This run uses the ASAP7 PDK with modified .lib files. The gates' delay, capacitance and power values were changed, so the results differ from those of the original ASAP7. The other PDK files (.lef, .gds, wire RC) are unchanged.

==> src/rtl/loba_dot_acc.sv <==
// Frame-based dot-product accumulator for the LOBA multiplier product stream.
// Saturating sum/count per frame, result handed off on a valid/ready port.
module loba_dot_acc #(
  parameter int ACC_W = 40,
  parameter int CNT_W = 8
) (
  input  logic             clk,
  input  logic             rst,
  input  logic [31:0]      in_p,
  input  logic             in_valid,
  input  logic             in_last,
  output logic             in_ready,
  output logic [ACC_W-1:0] out_sum,
  output logic [CNT_W-1:0] out_count,
  output logic             out_ovf,
  output logic             out_valid,
  input  logic             out_ready
);

  typedef enum logic {ACCUM, HOLD} state_t;

  state_t           state, state_n;
  logic [ACC_W-1:0] acc, acc_n;
  logic [CNT_W-1:0] cnt, cnt_n;
  logic             ovf, ovf_n;
  logic [ACC_W:0]   sum_w;
  logic             accept;

  assign in_ready = (state == ACCUM) | out_ready;
  assign accept   = in_valid & in_ready;

  // acc/cnt/ovf are already zero whenever we sit in HOLD, so the same
  // update path also starts a fresh frame on a back-to-back accept.
  always_comb begin
    sum_w = {1'b0, acc} + {{(ACC_W + 1 - 32){1'b0}}, in_p};
    acc_n = sum_w[ACC_W] ? '1 : sum_w[ACC_W-1:0];
    ovf_n = ovf | sum_w[ACC_W];
    cnt_n = (&cnt) ? cnt : cnt + {{(CNT_W - 1){1'b0}}, 1'b1};
  end

  always_comb begin
    state_n = state;
    case (state)
      ACCUM: if (accept && in_last) state_n = HOLD;
      HOLD:  if (out_ready) state_n = (accept && in_last) ? HOLD : ACCUM;
      default: state_n = ACCUM;
    endcase
  end

  always_ff @(posedge clk or posedge rst) begin
    if (rst) begin
      state     <= ACCUM;
      acc       <= '0;
      cnt       <= '0;
      ovf       <= 1'b0;
      out_sum   <= '0;
      out_count <= '0;
      out_ovf   <= 1'b0;
      out_valid <= 1'b0;
    end else begin
      state     <= state_n;
      out_valid <= (state_n == HOLD);
      if (accept) begin
        if (in_last) begin
          out_sum   <= acc_n;
          out_count <= cnt_n;
          out_ovf   <= ovf_n;
          acc       <= '0;
          cnt       <= '0;
          ovf       <= 1'b0;
        end else begin
          acc <= acc_n;
          cnt <= cnt_n;
          ovf <= ovf_n;
        end
      end
    end
  end

endmodule

==> config.mk <==
export PLATFORM = asap7
export DESIGN_NAME = loba_dot_acc
export DESIGN_NICKNAME = d
export VERILOG_FILES = /design/src/rtl/loba_dot_acc.sv
export SDC_FILE = /design/constraint.sdc
export NUM_CORES = 1
export LEC_CHECK = 0
export BC_NLDM_LIB_FILES = /design/modified/asap7sc7p5t_AO_RVT_FF_nldm_211120.lib /design/modified/asap7sc7p5t_INVBUF_RVT_FF_nldm_220122.lib /design/modified/asap7sc7p5t_OA_RVT_FF_nldm_211120.lib /design/modified/asap7sc7p5t_SIMPLE_RVT_FF_nldm_211120.lib /design/modified/asap7sc7p5t_SEQ_RVT_FF_nldm_220123.lib
export BUFFER_PORTS_ARGS = -buffer_cell BUFx2_ASAP7_75t_R
export CORE_MARGIN = 1
export CORE_UTILIZATION = 50
export CORNER = BC
export CTS_BUF_LIST = BUFx4_ASAP7_75t_R
export DETAILED_ROUTE_END_ITERATION = 16
export PLACE_DENSITY = 0.81
export SYNTH_ARGS = -nofsm -noshare
export SYNTH_HDL_FRONTEND = slang
export SYNTH_SLANG_ARGS = --single-unit
==> constraint.sdc <==
# times in ps, capacitances in fF
create_clock -name clk -period 800 [get_ports clk]
set_input_delay 160 -clock clk [delete_from_list [all_inputs] [get_ports clk]]
set_output_delay 160 -clock clk [all_outputs]
set_load 0.5 [all_outputs]
==> asap7_excerpts/config.mk <==
# Some lines of asap7/config.mk
# A value set with ?= is a default, which the design's own settings replace.
export DONT_USE_CELLS          = *x1p*_ASAP7* *xp*_ASAP7*
export DONT_USE_CELLS          += SDF* ICG*
export MIN_ROUTING_LAYER       ?= M2
export MIN_CLK_ROUTING_LAYER   ?= M4
export MAX_ROUTING_LAYER       ?= M7
==> asap7_excerpts/tech.lef <==
# Some lines of asap7/lef/asap7_tech_1x_201209.lef
LAYER M2
  TYPE ROUTING ;
  DIRECTION HORIZONTAL ;
  WIDTH 0.018 ;
  PITCH 0.045 0.036 ;
END M2
LAYER M3
  TYPE ROUTING ;
  DIRECTION VERTICAL ;
  PITCH 0.036 ;
  WIDTH 0.018 ;
END M3
LAYER M4
  TYPE ROUTING ;
  DIRECTION HORIZONTAL ;
  PITCH 0.048 ;
  WIDTH 0.024 ;
END M4
LAYER M5
  TYPE ROUTING ;
  DIRECTION VERTICAL ;
  PITCH 0.048 ;
  WIDTH 0.024 ;
END M5
LAYER M6
  TYPE ROUTING ;
  DIRECTION HORIZONTAL ;
  PITCH 0.064 ;
  WIDTH 0.032 ;
END M6
LAYER M7
  TYPE ROUTING ;
  DIRECTION VERTICAL ;
  PITCH 0.064 ;
  WIDTH 0.032 ;
  TYPE ROUTING ;
  DIRECTION VERTICAL ;
END M7
# Some lines of asap7/lef/asap7sc7p5t_28_R_1x_220121a.lef
SITE asap7sc7p5t
  CLASS CORE ;
  SIZE 0.054 BY 0.270 ;
END asap7sc7p5t
==> asap7_excerpts/setRC.tcl <==
# Some lines of asap7/setRC.tcl
# kohm/um and fF/um, for estimates until the routed wires are extracted.
set_layer_rc -layer M2 -resistance 4.62311E-02 -capacitance 1.84542E-01
set_layer_rc -layer M3 -resistance 3.63251E-02 -capacitance 1.53955E-01
set_layer_rc -layer M4 -resistance 2.03083E-02 -capacitance 1.89434E-01
set_layer_rc -layer M5 -resistance 1.93005E-02 -capacitance 1.71593E-01
set_layer_rc -layer M6 -resistance 1.18619E-02 -capacitance 1.76146E-01
set_layer_rc -layer M7 -resistance 1.25311E-02 -capacitance 1.47030E-01
set_wire_rc -signal -resistance 3.23151E-02 -capacitance 1.73323E-01
set_wire_rc -clock -resistance 5.13971E-02 -capacitance 1.44549E-01
==> asap7_excerpts/modified/cells.lib <==
/* modified .lib (not the original values) */
/* Excerpt of the modified library that the flow read. It holds, for a selection of cell families,
   the type with the most total area after synthesis of run 1. It also covers part of the worst
   setup path after synthesis of run 1. Delay tables are given for some arcs of that path, cut to
   the rows and columns near its slews and loads. Of an arc's conditions, only those that set its
   delay on the path are kept. The other tables are samples, cut to their first index points. All
   files have the units and conditions of the first. Everything else is left out. */
/* /design/modified/asap7sc7p5t_AO_RVT_FF_nldm_211120.lib (modified) */
library (asap7sc7p5t_AO_RVT_FF_nldm_211120) {
  delay_model : table_lookup;
  capacitive_load_unit (1,ff);
  leakage_power_unit : "1pW";
  time_unit : "1ps";
  voltage_unit : "1V";
  input_threshold_pct_fall : 50;
  input_threshold_pct_rise : 50;
  nom_voltage : 0.77;
  output_threshold_pct_fall : 50;
  output_threshold_pct_rise : 50;
  slew_lower_threshold_pct_fall : 10;
  slew_lower_threshold_pct_rise : 10;
  slew_upper_threshold_pct_fall : 90;
  slew_upper_threshold_pct_rise : 90;
  lu_table_template (delay_template_7x7_x1) {
    variable_1 : input_net_transition;
    variable_2 : total_output_net_capacitance;
  }
  cell (AO211x2_ASAP7_75t_R) {
    area : 0.23328;
    pin (Y) {
      direction : output;
      function : "(A1 * A2) + (B) + (C)";
      max_capacitance : 92.16;
      timing () {
        related_pin : "A1";
        timing_sense : positive_unate;
        timing_type : combinational;
        cell_rise (delay_template_7x7_x1) {
          index_1 ("5, 10, 20, 40");
          index_2 ("1.44, 2.88, 5.76");
          values ( \
            "19.6311, 22.2068, 26.5534", \
            "20.8566, 23.445, 27.788", \
            "23.686, 26.2456, 30.588", \
            "28.5719, 31.1624, 35.5398" \
          );
        }
      }
    }
    pin (A1) {
      direction : input;
      capacitance : 0.979059;
    }
    pin (A2) {
      direction : input;
      capacitance : 0.92775;
    }
    pin (B) {
      direction : input;
      capacitance : 0.885708;
    }
    pin (C) {
      direction : input;
      capacitance : 0.925184;
    }
  }
  cell (AO21x1_ASAP7_75t_R) {
    area : 0.08748;
    leakage_power () {
      value : 54.9501;
    }
    pin (Y) {
      direction : output;
      function : "(A1 * A2) + (B)";
      max_capacitance : 46.08;
    }
    pin (A1) {
      direction : input;
      capacitance : 0.607608;
    }
    pin (A2) {
      direction : input;
      capacitance : 0.62149;
    }
    pin (B) {
      direction : input;
      capacitance : 0.621774;
    }
  }
}
/* /design/modified/asap7sc7p5t_INVBUF_RVT_FF_nldm_220122.lib (modified) */
library (asap7sc7p5t_INVBUF_RVT_FF_nldm_211120) {
  lu_table_template (delay_template_7x7_x1) {
    variable_1 : input_net_transition;
    variable_2 : total_output_net_capacitance;
  }
  cell (BUFx2_ASAP7_75t_R) {
    area : 0.0729;
    leakage_power () {
      value : 57.4059;
    }
    pin (Y) {
      direction : output;
      function : "A";
      max_capacitance : 92.16;
      timing () {
        related_pin : "A";
        timing_sense : positive_unate;
        timing_type : combinational;
        cell_fall (delay_template_7x7_x1) {
          index_1 ("5, 10");
          index_2 ("1.44, 2.88, 5.76");
          values ( \
            "19.021, 22.1598, 27.5778", \
            "21.3469, 24.488, 29.8644" \
          );
        }
      }
    }
    pin (A) {
      direction : input;
      capacitance : 0.496256;
    }
  }
  cell (INVx1_ASAP7_75t_R) {
    area : 0.04374;
    leakage_power () {
      value : 19.8959;
    }
    pin (Y) {
      direction : output;
      function : "!A";
      max_capacitance : 46.08;
      timing () {
        related_pin : "A";
        timing_sense : negative_unate;
        timing_type : combinational;
        cell_rise (delay_template_7x7_x1) {
          index_1 ("5, 10");
          index_2 ("0.72, 1.44");
          values ( \
            "6.74396, 9.30826", \
            "8.66312, 11.4919" \
          );
        }
      }
    }
    pin (A) {
      direction : input;
      capacitance : 0.629019;
    }
  }
}
/* /design/modified/asap7sc7p5t_OA_RVT_FF_nldm_211120.lib (modified) */
library (asap7sc7p5t_OA_RVT_FF_nldm_211120) {
  lu_table_template (delay_template_7x7_x1) {
    variable_1 : input_net_transition;
    variable_2 : total_output_net_capacitance;
  }
  power_lut_template (power_template_7x7_x1) {
    variable_1 : input_transition_time;
    variable_2 : total_output_net_capacitance;
  }
  cell (OA211x2_ASAP7_75t_R) {
    area : 0.11664;
    pin (Y) {
      direction : output;
      function : "(A1 * B * C) + (A2 * B * C)";
      max_capacitance : 92.16;
      timing () {
        related_pin : "A1";
        timing_sense : positive_unate;
        timing_type : combinational;
        cell_rise (delay_template_7x7_x1) {
          index_1 ("10, 20");
          index_2 ("2.88, 5.76");
          values ( \
            "24.0389, 28.9216", \
            "26.896, 31.7604" \
          );
        }
      }
    }
    pin (A1) {
      direction : input;
      capacitance : 0.465403;
    }
    pin (A2) {
      direction : input;
      capacitance : 0.49056;
    }
    pin (B) {
      direction : input;
      capacitance : 0.375835;
    }
    pin (C) {
      direction : input;
      capacitance : 0.384644;
    }
  }
  cell (OA21x2_ASAP7_75t_R) {
    area : 0.10206;
    leakage_power () {
      value : 79.3233;
    }
    pin (Y) {
      direction : output;
      function : "(A1 * B) + (A2 * B)";
      max_capacitance : 92.16;
      internal_power () {
        related_pin : "B";
        when : "(!A1 * A2)";
        rise_power (power_template_7x7_x1) {
          index_1 ("5, 10");
          index_2 ("1.44, 2.88");
          values ( \
            "0.17688, 0.185066", \
            "0.172074, 0.179716" \
          );
        }
      }
    }
    pin (A1) {
      direction : input;
      capacitance : 0.531787;
    }
    pin (A2) {
      direction : input;
      capacitance : 0.557701;
    }
    pin (B) {
      direction : input;
      capacitance : 0.547236;
    }
  }
}
/* /design/modified/asap7sc7p5t_SIMPLE_RVT_FF_nldm_211120.lib (modified) */
library (asap7sc7p5t_SIMPLE_RVT_FF_nldm_250407) {
  lu_table_template (delay_template_7x7) {
    variable_1 : input_net_transition;
    variable_2 : total_output_net_capacitance;
  }
  power_lut_template (power_template_7x7) {
    variable_1 : input_transition_time;
    variable_2 : total_output_net_capacitance;
  }
  cell (AND2x2_ASAP7_75t_R) {
    area : 0.08748;
    cell_leakage_power : 73.1116;
    leakage_power () {
      value : 73.1116;
    }
    pin (Y) {
      direction : output;
      function : "(A * B)";
      max_capacitance : 92.16;
      timing () {
        related_pin : "A";
        timing_sense : positive_unate;
        timing_type : combinational;
        cell_rise (delay_template_7x7) {
          index_1 ("5, 10, 20");
          index_2 ("1.44, 2.88");
          values ( \
            "13.7802, 16.1398", \
            "14.7, 17.0573", \
            "16.3415, 18.7114" \
          );
        }
      }
    }
    pin (A) {
      direction : input;
      capacitance : 0.401524;
    }
    pin (B) {
      direction : input;
      capacitance : 0.409678;
    }
  }
  cell (MAJx2_ASAP7_75t_R) {
    area : 0.13122;
    cell_leakage_power : 72.8107;
    leakage_power () {
      value : 72.8107;
    }
    pin (Y) {
      direction : output;
      function : "(A * B) + (A * C) + (B * C)";
      max_capacitance : 92.16;
      timing () {
        related_pin : "C";
        timing_sense : positive_unate;
        timing_type : combinational;
        when : "(!A * B)";
        cell_fall (delay_template_7x7) {
          index_1 ("5, 10, 20, 40");
          index_2 ("1.44, 2.88, 5.76, 11.52");
          values ( \
            "17.7256, 20.0417, 23.8602, 30.5287", \
            "18.9578, 21.2717, 25.0954, 31.7691", \
            "21.1803, 23.4894, 27.3152, 33.9918", \
            "24.7657, 27.1363, 31.031, 37.7632" \
          );
        }
      }
    }
    pin (A) {
      direction : input;
      capacitance : 0.699694;
    }
    pin (B) {
      direction : input;
      capacitance : 1.32574;
    }
    pin (C) {
      direction : input;
      capacitance : 1.14168;
    }
  }
  cell (NAND2x1_ASAP7_75t_R) {
    area : 0.08748;
    cell_leakage_power : 34.3207;
    leakage_power () {
      value : 34.3207;
    }
    pin (Y) {
      direction : output;
      function : "(!A) + (!B)";
      max_capacitance : 46.08;
      timing () {
        related_pin : "B";
        timing_sense : negative_unate;
        timing_type : combinational;
        cell_rise (delay_template_7x7) {
          index_1 ("5, 10");
          index_2 ("0.72, 1.44, 2.88, 5.76");
          values ( \
            "8.0362, 10.7226, 15.8376, 25.7518", \
            "10.067, 12.7921, 17.9184, 27.9021" \
          );
        }
      }
    }
    pin (A) {
      direction : input;
      capacitance : 1.08977;
    }
    pin (B) {
      direction : input;
      capacitance : 1.09136;
    }
  }
  cell (NOR2x1_ASAP7_75t_R) {
    area : 0.08748;
    cell_leakage_power : 36.6983;
    leakage_power () {
      value : 36.6983;
    }
    pin (Y) {
      direction : output;
      function : "(!A * !B)";
      max_capacitance : 46.08;
      timing () {
        related_pin : "A";
        timing_sense : negative_unate;
        timing_type : combinational;
        cell_rise (delay_template_7x7) {
          index_1 ("5, 10, 20");
          index_2 ("0.72, 1.44");
          values ( \
            "7.13901, 9.12662", \
            "8.42133, 10.4724", \
            "10.0734, 12.5188" \
          );
        }
      }
    }
    pin (A) {
      direction : input;
      capacitance : 0.893341;
    }
    pin (B) {
      direction : input;
      capacitance : 0.905436;
    }
  }
  cell (OR3x1_ASAP7_75t_R) {
    area : 0.08748;
    cell_leakage_power : 65.526;
    leakage_power () {
      value : 65.526;
    }
    pin (Y) {
      direction : output;
      function : "(A) + (B) + (C)";
      max_capacitance : 46.08;
      timing () {
        related_pin : "C";
        timing_sense : positive_unate;
        timing_type : combinational;
        cell_fall (delay_template_7x7) {
          index_1 ("10, 20, 40");
          index_2 ("0.72, 1.44");
          values ( \
            "20.4262, 22.9666", \
            "22.1118, 24.6406", \
            "24.6374, 27.2497" \
          );
        }
      }
    }
    pin (A) {
      direction : input;
      capacitance : 0.653695;
    }
    pin (B) {
      direction : input;
      capacitance : 0.613187;
    }
    pin (C) {
      direction : input;
      capacitance : 0.646268;
    }
  }
  cell (TIEHIx1_ASAP7_75t_R) {
    area : 0.04374;
    cell_leakage_power : 0.527556;
    leakage_power () {
      value : 0.527556;
    }
    pin (H) {
      direction : output;
      function : "1";
    }
  }
  cell (XNOR2x2_ASAP7_75t_R) {
    area : 0.16038;
    cell_leakage_power : 157.452;
    leakage_power () {
      value : 157.452;
    }
    pin (Y) {
      direction : output;
      function : "(A * B) + (!A * !B)";
      max_capacitance : 92.16;
      timing () {
        related_pin : "A";
        timing_sense : non_unate;
        timing_type : combinational;
        cell_rise (delay_template_7x7) {
          index_1 ("5, 10, 20");
          index_2 ("1.44, 2.88, 5.76");
          values ( \
            "21.15, 23.4628, 27.615", \
            "22.3285, 24.6468, 28.7948", \
            "24.3912, 26.7065, 30.8652" \
          );
        }
      }
      internal_power () {
        related_pin : "B";
        rise_power (power_template_7x7) {
          index_1 ("5, 10");
          index_2 ("1.44, 2.88");
          values ( \
            "0.730318, 0.741844", \
            "0.723341, 0.734177" \
          );
        }
      }
    }
    pin (A) {
      direction : input;
      capacitance : 1.04977;
    }
    pin (B) {
      direction : input;
      capacitance : 0.98391;
    }
  }
}
/* /design/modified/asap7sc7p5t_SEQ_RVT_FF_nldm_220123.lib (modified) */
library (asap7sc7p5t_SEQ_RVT_FF_nldm_220123) {
  lu_table_template (delay_template_7x7) {
    variable_1 : input_net_transition;
    variable_2 : total_output_net_capacitance;
  }
  power_lut_template (passive_power_template_7x1) {
    variable_1 : input_transition_time;
  }
  cell (DFFASRHQNx1_ASAP7_75t_R) {
    area : 0.37908;
    leakage_power () {
      value : 175.417;
    }
    pin (QN) {
      direction : output;
      function : "IQN";
      max_capacitance : 46.08;
      timing () {
        related_pin : "CLK";
        timing_sense : non_unate;
        timing_type : rising_edge;
        cell_rise (delay_template_7x7) {
          index_1 ("5, 10");
          index_2 ("0.72, 1.44, 2.88");
          values ( \
            "31.7718, 34.8092, 39.8226", \
            "33.0747, 36.1209, 41.1367" \
          );
        }
      }
    }
    pin (CLK) {
      direction : input;
      capacitance : 0.422648;
      internal_power () {
        when : "(!D * !RESETN * !SETN * !QN)";
        rise_power (passive_power_template_7x1) {
          index_1 ("5, 10");
          values ( \
            "0.2007, 0.197796" \
          );
        }
      }
    }
    pin (D) {
      direction : input;
      capacitance : 0.52368;
    }
    pin (RESETN) {
      direction : input;
      capacitance : 0.674444;
    }
    pin (SETN) {
      direction : input;
      capacitance : 0.978146;
    }
    ff (IQN,IQNN) {
      clear : "!SETN";
      clocked_on : "CLK";
      next_state : "!D";
      preset : "!RESETN";
    }
  }
}
The following results are with the modified .lib, not the original.
---- Use of the excerpt's cells after synthesis of run 1 ----
cells by type
  cell              number  area (µm²)
  DFFASRHQNx1       99      37.529
  XNOR2x2           49      7.859
  OA21x2            55      5.613
  AND2x2            62      5.424
  INVx1             102     4.461
  OR3x1             43      3.762
  AO21x1            42      3.674
  OA211x2           28      3.266
  MAJx2             23      3.018
  NOR2x1            34      2.974
  BUFx2             40      2.916
  NAND2x1           17      1.487
  AO211x2           2       0.467
  TIEHIx1           1       0.044
  other types (25)  166     22.045
  total             763     104.539

---- Worst setup path after synthesis of run 1, arc by arc ----
OpenSTA, ideal clock, no wires.
launch
  path kind ............................... input-to-reg
  arrival at the input port ............... 160.0 ps
arc by arc
  cell      arc        edges         input slew (ps)  load (fF)  arc delay (ps)
  NAND2x1   B to Y     fall to rise  0.0              2.67       13.0
  FAx1      CI to CON  rise to fall  29.1             2.03       21.3
  MAJx2     C to Y     fall to fall  30.1             1.14       22.5
  MAJx2     C to Y     fall to fall  7.7              3.66       21.7
  AOI221x1  A1 to Y    fall to rise  13.0             1.51       14.2
  OA211x2   A1 to Y    rise to rise  19.7             3.11       27.2
  AO211x2   A1 to Y    rise to rise  15.6             1.37       22.3
  AOI211x1  A2 to Y    rise to fall  8.9              6.13       33.0
  OR2x2     A to Y     fall to fall  60.6             3.54       29.3
  OR3x1     C to Y     fall to fall  14.2             0.37       19.9
  OA211x2   B to Y     fall to fall  6.9              0.50       24.8
  BUFx2     A to Y     fall to fall  9.1              0.52       18.9
end of the path
  arrival time ............................ 428.1 ps
  data required time ...................... 795.4 ps
  slack ................................... 367.3 ps

The following results are with the modified .lib, not the original.
==> run metrics, run 1 <==
final setup TNS 0 ps; register area share after synthesis 35.90%; Hold Vio Cnt, Final 0; drt pass-1 iters 5; flop and latch count out of synthesis 99; drt total wl 2069 um; wl on M2 806 um; Port-buffer cells 87; commonest non-fill, non-tap cell in the layout INVx1; Worst-path clk slew 29 ps; Final Wtd Congestion 0.5681; die area 270.9 sq um; Top FF cell, synth DFFASRHQNx1; Worst setup SP type input pin; CTS Hold Buffers Added 0; Worst Clk Skew 4.544 ps; WL M3 992 um; Final min period 491.8 ps; share of cells above drive strength 1 39.35%; post-CTS setup buffers 0; grt M4 use 2.222%; CTS HTree Levels 3; fillers 1119; wire per inst 2.007 um; crit path from in_p[0]; Post-Syn Instances 763; Clock Sinks 99; CP endpoint out_sum[2]; status finished clean; Inserted Clock Buffers 9; first-pass GRT wire length 3341 um; total global-route track usage 9.572%; Lkg Pwr 0.05005 uW; total gr overflow 0; Ant. Diodes 0; Avg Cell Area, Syn 0.1370 sq um; CP max FO 42; Die Height 16.46 um; RSZ-0062 raised after global routing false; Final #Nets 958; Area Growth Syn to Fin 11.92%; pin count of the biggest net entering global routing 65; worst reg2reg setup slack 359 ps; reg-to-reg critical path endpoint out_sum[2]; Core ar. 206.3 sq um; FF-to-FF Start acc[0]; WS Path Type input pin to flip-flop; Placed Area 115.5 sq um; warnings from Yosys 1; M3 Resource Use GR 18.91%; CTS tree built; CTS resizes 0; DR WL M4 208 um; M2 usage 23.20%; antenna-violating nets left 0; Slew Limit Headroom 14.95%; DR vias 7504; actual slew at the worst max-slew pin 272.2 ps; starting density of the core 50.67%; fin. max-slew vios 0; DPL Wire Length 1545 um; Reg2Reg Depth 12; Cell Pwr Density 7337 mW/mm^2; Initial DRC Count 166; final period utilization 61.47%; # rows 53; DR vias/cell 7.278; asr flop ratio synth 100.0%; chip width 16.46 um; number of global-route vias before repair 6902; Clock Path Buffers 2; Design Area, Final 117.0 sq um; Max-Cap Viols 0; Worst setup EP type flip-flop; Worst Hold Class flip-flop to flip-flop; leading cell types in the layout, fill and taps excluded 102 x INVx1, 99 x DFFASRHQNx1, 99 x TIEHIx1; clock tree root driver cell BUFx4; Top Usage Layer GRT M2; worst-skew pair later-pin latency 71 ps; IO Count 88; DRC 0; post-synth cell types 39; fmax 2033 MHz; CP arrival 557 ps; Worst EP required 866 ps; Worst IR Drop VDD 0.002013 V; mapped cell area 104.5 sq um; final setup fails 0
-- worst min-delay path by stage --
stage / start / to / slack, ps / cells past startpoint
detailed placement: out_sum[27] / out_sum[27] / 33 / 1
global placement: out_sum[33] / out_sum[33] / 33 / 1
CTS: out_sum[27] / out_sum[27] / 33 / 1
global route: out_sum[28] / out_sum[28] / 34 / 1
floorplan: out_sum[21] / out_sum[21] / 32 / 1
finish: out_sum[27] / out_sum[27] / 33 / 1
-- through the flow --
stage | std cells | hold WS (ps) | setup slack (ps) | util [%] | power [uW]
final | 1031 | 33.28 | 308.2 | 56.71 | 858.5
after global routing | 1031 | 34.28 | 303.4 | 56.71 | 899.4
after CTS | 1031 | 33.33 | 327.3 | 56.71 | 860.4
after detailed placement | 1015 | 33.11 | 252.7 | 55.98 | 768.4
after global placement | 1015 | 32.79 | 259.2 | 55.98 | 763.1
after floorplan | 861 | 31.83 | 367.3 | - | 674.0
-- report_power, final --
part,switching [uW],leakage [uW],internal (uW)
Sequential,55.5,0.0105,157
Combinational,282,0.0389,273
Clock,60.8,0.000711,29.9
-- final cells by class --
class,instances,area (sq um),area share [%]
inverter,102,4.476,3.826
timing repair buffer,90,6.605,5.645
multi-input combinational,519,59.47,50.83
tie,99,4.330,3.701
clock inverter,7,0.5832,0.4984
tap,106,3.091,2.642
sequential,99,37.53,32.07
clock buffer,9,0.9185,0.7851
-- cell families after synthesis --
kind of cell	Yosys count	synth area share (%)
AO/OA/AOI/OAI	221	25.37
XOR/XNOR	70	10.75
flip-flops	99	35.90
adder cells (fa/ha/maj)	24	3.082
buffers and inverters	144	7.225
other	1	0.04184
AND/OR/NAND/NOR	204	17.63
-- sequential cells by signal (all words and copies together), names as in the netlist --
signal     flops
acc           40
state          1
out_sum       40
cnt            8
out_ovf        1
out_count      8
ovf            1
-- critical path: stages --
cell and delay (ps):
BUFx2 21, NAND2x1 21, FAx1 22, MAJx2 23, MAJx2 23, AOI221x1 16, OA211x2 29, AO211x2 23
AOI211x1 56, BUFx3 73, OR3x1 41, OA21x2 14
-- per-layer routing --
layer | vias up | share of wire [%]
M1 | 2819 | -
M2 | 4200 | 39
M3 | 433 | 48
M4 | 52 | 10
M5 | 0 | 3.0
M6 | 0 | 0
M7 | - | 0
-- cells in the mapped netlist, types with 4 or more instances --
cell type / number / area, sq um
AND4x1: 4 / 0.4082
AOI21x1: 20 / 2.333
AND3x1: 20 / 1.750
AND2x2: 62 / 5.424
AOI221x1: 9 / 1.837
AO221x1: 9 / 1.312
OAI22x1: 22 / 3.208
OR2x2: 10 / 0.8748
OR3x1: 43 / 3.762
OA211x2: 28 / 3.266
OA21x2: 55 / 5.613
AO22x1: 4 / 0.5249
DFFASRHQNx1: 99 / 37.53
AOI22x1: 14 / 2.041
INVx1: 102 / 4.461
XOR2x2: 20 / 3.208
OR4x1: 5 / 0.5103
XNOR2x2: 49 / 7.859
NAND2x1: 17 / 1.487
AO21x1: 42 / 3.674
NOR2x1: 34 / 2.974
OAI21x1: 7 / 0.8165
MAJx2: 23 / 3.018
BUFx2: 40 / 2.916
Power figures use the tool's default switching activity.
==> run 2, diff against run 1 <==
Clock period 800 ps to 495 ps, I/O delays scaled along.
The following results are with the modified .lib, not the original.
==> run 2 against run 1 <==
Against the previous run:
- sequential share of layout area fell by 0.19 points
- die area did not move
- setup slack got worse by 170 ps
- clock power rose by 63%
- hold slack got worse by 0.21 ps
- count of clock-buffer cells in the layout did not move
- sequential cell count did not move
- non-clock buffer count rose by 5
==> run metrics, run 2 (synthesis gave the netlist of run 1 again) <==
status finished clean (unchanged); IO Count 88 (unchanged); final period utilization 72.87%; total gr overflow 0 (unchanged); Slew Limit Headroom 20.00% (was 14.95%); M2 usage 22.38% (was 23.20%); # rows 53 (unchanged); Port-buffer cells 87 (unchanged); CTS tree built (unchanged); M3 Resource Use GR 19.06% (was 18.91%); share of cells above drive strength 1 39.78% (was 39.35%); fillers 1097 (was 1119); fin. max-slew vios 0 (unchanged); WS Path Type flip-flop to flip-flop (was input pin to flip-flop); final setup fails 0 (unchanged); antenna-violating nets left 0 (unchanged); Ant. Diodes 0 (unchanged); number of global-route vias before repair 6833 (was 6902); CP arrival 419 ps (was 557 ps); Final min period 360.7 ps; RSZ-0062 raised after global routing false (unchanged); starting density of the core 50.67% (unchanged); CP max FO 33 (was 42); Worst IR Drop VDD 0.003065 V (was 0.002013 V); die area 270.9 sq um (unchanged); biggest regs acc: 40 flops, out_sum: 40 flops (unchanged); Lkg Pwr 0.05056 uW (was 0.05005 uW); Cell Pwr Density 11790 mW/mm^2 (was 7337 mW/mm^2); Worst-path clk slew 28 ps (was 29 ps); Max-Cap Viols 0 (unchanged); Clock Path Buffers 2 (unchanged); Worst setup EP type flip-flop (unchanged); DR vias 7505 (was 7504); Gate power share 64.6% (was 64.7%); DR vias/cell 7.244 (was 7.278); final setup TNS 0 ps (unchanged); switching power 645.0 uW (was 398.5 uW); DRC 0 (unchanged); chip width 16.46 um (unchanged); CTS resizes 0 (unchanged); worst-skew pair later-pin latency 72 ps (was 71 ps); fmax 2772 MHz; actual slew at the worst max-slew pin 256.0 ps (was 272.2 ps); total global-route track usage 9.450% (was 9.572%); clock tree root driver cell BUFx4 (unchanged); drt pass-1 iters 4 (was 5); switching share of power 46.47% (was 46.42%); Worst setup SP type flip-flop (was input pin); drt total wl 2090 um (was 2069 um); grt M4 use 2.546% (was 2.222%); CTS HTree Levels 3 (unchanged); pin count of the biggest net entering global routing 60 (was 65); CTS Hold Buffers Added 0 (unchanged); post-CTS setup buffers 0 (unchanged); DPL Wire Length 1611 um (was 1545 um); Clock Sinks 99 (unchanged); first-pass GRT wire length 3295 um (was 3341 um); Worst Clk Skew 5.166 ps (was 4.544 ps); Top Usage Layer GRT M2 (unchanged); Worst Hold Class flip-flop to flip-flop (unchanged); Seq pwr share 24.7% (was 24.8%); Inserted Clock Buffers 9 (unchanged); Hold Vio Cnt, Final 0 (unchanged); Area Growth Syn to Fin 12.58% (was 11.92%); leading cell types in the layout, fill and taps excluded 101 x INVx1, 99 x DFFASRHQNx1, 99 x TIEHIx1 (was 102 x INVx1, 99 x DFFASRHQNx1, 99 x TIEHIx1); Internal 742.9 uW (was 460.0 uW); Initial DRC Count 197 (was 166); commonest non-fill, non-tap cell in the layout INVx1 (unchanged); Die Height 16.46 um (unchanged); clock power share 10.7% (was 10.6%); wire per inst 2.017 um (was 2.007 um); Final #Nets 963 (was 958); worst hold slack 33.06 ps (was 33.28 ps); Worst EP required 554 ps (was 866 ps); Core ar. 206.3 sq um (unchanged); Final Wtd Congestion 0.5686 (was 0.5681)
-- run 2: cell types whose count changed in the layout (fill, tap and decap cells not counted) --
cell,before,now
BUFx3,3,4
BUFx6f,0,4
INVx1,102,101
INVx3,0,3
INVx4,2,1
INVx5,3,0
INVx6,0,2
-- run 2: layer usage --
layer / wire, um / vias to the layer above
M4: 244 / 65
M3: 1012 / 461
M2: 766 / 4150
M5: 66 / 0
M7: 0 / -
M6: 0 / 0
M1: - / 2829
-- run 2: path summary, 6_finish.rpt --
| kind | start | end | slack, ps | cells past startpoint |
|---|---|---|---|---|
| worst max-delay path | acc[0] | acc[35] | 134 | 13 |
| worst min-delay path | out_sum[27] | out_sum[27] | 33 | 1 |
| worst max register to register | acc[0] | acc[35] | 134 | 13 |
| worst min register to register | out_sum[27] | out_sum[27] | 33 | 1 |
| max in group asynchronous | rst | acc[31] | 327 | 3 |
| min in group asynchronous | rst | acc[1] | 66 | 2 |
-- run 2: layout make-up --
type	instances	area, sq um	area share, %
Tie cell	99	4.330	3.679
Timing Repair Buffer	95	7.275	6.182
Inverter	102	4.476	3.803
Sequential cell	99	37.53	31.89
Tap cell	106	3.091	2.626
Clock buffer	9	0.9185	0.7805
Multi-Input combinational cell	519	59.47	50.53
Clock inverter	7	0.5978	0.5079
-- run 2: power by group through the flow --
stage,Combinational [uW],Sequential [uW],Clock [uW]
after global placement,887,346,0
after global routing,944,351,157
after floorplan,762,327,0
after detailed placement,895,347,0
final,897,343,148
after CTS,898,343,148
-- run 2: worst max-delay path, cell delays in order (launching register included) --
cell and delay, ps:
DFFASRHQNx1 47, INVx1 18, NAND2x1 17, FAx1 26, MAJx2 21, MAJx2 20, AOI221x1 20, OA211x2 31
AO211x2 18, AOI211x1 22, BUFx6f 42, NOR2x2 28, NAND2x1 15, OA211x2 21
-- run 2: metrics by stage --
stage | setup slack [ps] | std cells | instance area, sq um | util (%) | power, uW
2_1_floorplan | 123.3 | 861 | 108.8 | - | 1089
3_3_place_gp | 79.05 | 1020 | 116.2 | 56.31 | 1233
3_5_place_dp | 74.28 | 1020 | 116.2 | 56.31 | 1242
4_1_cts | 132.8 | 1036 | 117.7 | 57.04 | 1390
5_1_grt | 120.4 | 1036 | 117.7 | 57.04 | 1451
6_report | 134.3 | 1036 | 117.7 | 57.04 | 1388
==> run 3, diff against run 2 <==
Settings changed: PLACE_DENSITY 0.81 to 0.84.
Clock period 495 ps to 300 ps, I/O delays scaled along.
The following results are with the modified .lib, not the original.
==> run 3 against run 2 <==
Against the previous run:
- the flow now finishes with violations (setup timing)
- total power up 78%
- cell count rose by 8.9%
- non-clock buffer count is 91 higher
- global-route usage is 0.74 points higher
- routed wire length up 5.7%
- critical path type unchanged
- critical endpoint is now acc[9]
==> run metrics, run 3 (synthesis gave the netlist of run 1 again) <==
status complete, but fails checks (was finished clean); failing checks setup timing; Clock Sinks 99 (unchanged); CP bufs+invs 2 (unchanged); Inserted Clock Buffers 9 (unchanged); DRC 0 (unchanged); share of cells above drive strength 1 45.69% (was 39.78%); drt total wl 2209 um (was 2090 um); Lkg Pwr 0.05603 uW (was 0.05056 uW); Clock Path Buffers 2 (unchanged); Worst EP required 368 ps (was 554 ps); total gr overflow 0 (unchanged); CP delay by family, top compound AO/OA/AOI/OAI gates (unchanged); Slew Limit Headroom 68.42% (was 20.00%); Multi-input gate area 59.71 sq um (was 59.47 sq um); CTS tree built (unchanged); Reg2Reg Depth 13 (unchanged); DPL Wire Length 1736 um (was 1611 um); biggest regs acc: 40 flops, out_sum: 40 flops (unchanged); instance count on the critical path 13 (unchanged); DR vias 7942 (was 7505); Core ar. 206.3 sq um (unchanged); final setup fails 55 (was 0); Worst Clk Skew 4.942 ps (was 5.166 ps); Port-buffer cells 87 (unchanged); die area 270.9 sq um (unchanged); wire per inst 1.958 um (was 2.017 um); register area 37.53 sq um (unchanged); Worst Hold Class input pin to async pin (was flip-flop to flip-flop); RSZ-0062 raised after global routing true (was false); Area Growth Syn to Fin 21.07% (was 12.58%); first-pass GRT wire length 3522 um (was 3295 um); final period utilization 103.4% (was 72.87%); pin count of the biggest net entering global routing 34 (was 60); leading cell types in the layout, fill and taps excluded 99 x INVx1, 99 x DFFASRHQNx1, 99 x TIEHIx1 (was 101 x INVx1, 99 x DFFASRHQNx1, 99 x TIEHIx1); Cell Pwr Density 19500 mW/mm^2 (was 11790 mW/mm^2); CP max FO 8 (was 33); # rows 53 (unchanged); worst reg2reg setup slack -10 ps (was 134 ps); DR WL M4 251 um (was 244 um); fillers 1062 (was 1097); reg-to-reg critical path endpoint acc[9] (was acc[35]); Worst IR Drop VDD 0.005861 V (was 0.003065 V); IO Count 88 (unchanged); wl on M2 796 um (was 766 um); chip width 16.46 um (unchanged); worst-skew pair later-pin latency 71 ps (was 72 ps); CP Cell Sequence INVx2, NAND2x2, FAx1, MAJx2, MAJx2, AOI221x1, OA211x2, AO211x2, AOI211x1, BUFx6f, OR2x2, OR3x1, OA211x2 (was INVx1, NAND2x1, FAx1, MAJx2, MAJx2, AOI221x1, OA211x2, AO211x2, AOI211x1, BUFx6f, NOR2x2, NAND2x1, OA211x2); antenna-violating nets left 0 (unchanged); WS Path Type flip-flop to flip-flop (unchanged); fin. max-slew vios 0 (unchanged); Final Wtd Congestion 0.5915 (was 0.5686); FF-to-FF Start acc[0] (unchanged); starting density of the core 50.67% (unchanged); Worst setup SP type flip-flop (unchanged); Max stage delay on crit path 42 ps (was 47 ps); Tot Pwr 2468 uW (was 1388 uW); crit path from acc[0] (unchanged); actual slew at the worst max-slew pin 101.0 ps (was 256.0 ps); Ant. Diodes 0 (unchanged); Die Height 16.46 um (unchanged); CP endpoint acc[9] (was acc[35]); total global-route track usage 10.19% (was 9.450%); WL M3 1105 um (was 1012 um); number of global-route vias before repair 7207 (was 6833); CTS Hold Buffers Added 0 (unchanged); pre-CTS WS -37.77 ps (was 74.28 ps); clock tree root driver cell BUFx4 (unchanged); Crit-path slowest cell DFFASRHQNx1 (unchanged); Worst setup EP type flip-flop (unchanged); fmax 3223 MHz (was 2772 MHz); Final #Nets 1055 (was 963); DR vias/cell 7.041 (was 7.244); Initial DRC Count 192 (was 197); Worst-path clk slew 28 ps (about the same); Hold Vio Cnt, Final 0 (unchanged); CP arrival 378 ps (was 419 ps); Top Metal Used M5 (unchanged); Setup WS post-layout -10.26 ps (was 134.3 ps); CTS HTree Levels 3 (unchanged); Max-Cap Viols 0 (unchanged); drt pass-1 iters 4 (unchanged); Final min period 310.3 ps (was 360.7 ps)
[run 3: cell count changes in the layout (fill, tap and decap cells not counted), sizes merged]
cell,before,now
INV,109,108
NOR2,36,37
BUF,104,196
[run 3: per-stage QoR]
| step | setup TNS, ps | std cells | utilization (%) | hold slack, ps | cell area (sq um) |
|---|---|---|---|---|---|
| global placement | -1777 | 1107 | 60.26 | 32.72 | 124.3 |
| global route | -908.8 | 1128 | 61.35 | 11.22 | 126.6 |
| detailed placement | -2074 | 1107 | 60.26 | 33.05 | 124.3 |
| CTS | -163.6 | 1127 | 61.21 | 10.50 | 126.3 |
| finish | -254.8 | 1128 | 61.35 | 14.77 | 126.6 |
| floorplan | -940.4 | 861 | - | 31.83 | 109.0 |
[run 3: cell type report]
cell class,count,area share (%)
multi-input cells,520,47.17
tie cells,99,3.421
inverters,102,3.559
clock buffers,10,0.8064
well taps,106,2.442
flip-flops and latches,99,29.65
repair buffers,186,12.57
clock inverters,6,0.3801
[run 3: per-layer routing]
layer,track usage [%],vias up
M2,24.46,4377
M3,20.75,500
M4,2.163,51
M1,-,3014
M6,0,0
M7,0,-
M5,2.426,0
[run 3: power by group]
part	internal [uW]	switching, uW	leakage [uW]
clock network	84.2	156	0.000711
registers	419	137	0.0105
logic	863	808	0.0448
[run 3: worst min path at each step]
| stage | endpoint | slack, ps | cells after the start |
|---|---|---|---|
| 2_1_floorplan | out_sum[21] | 32 | 1 |
| 3_3_place_gp | out_sum[28] | 33 | 1 |
| 3_5_place_dp | out_sum[31] | 33 | 1 |
| 4_1_cts | out_sum[0] | 10 | 2 |
| 5_1_grt | out_sum[0] | 11 | 2 |
| 6_report | out_sum[0] | 15 | 2 |
[run 3: what timing repair did]
item / in CTS / in global routing
resized for setup: 4 / 4
pin swaps: 1 / 6
cloned: 1 / 1
endpoints found under the setup margin: 56 / 77
setup buffers: 3 / 0
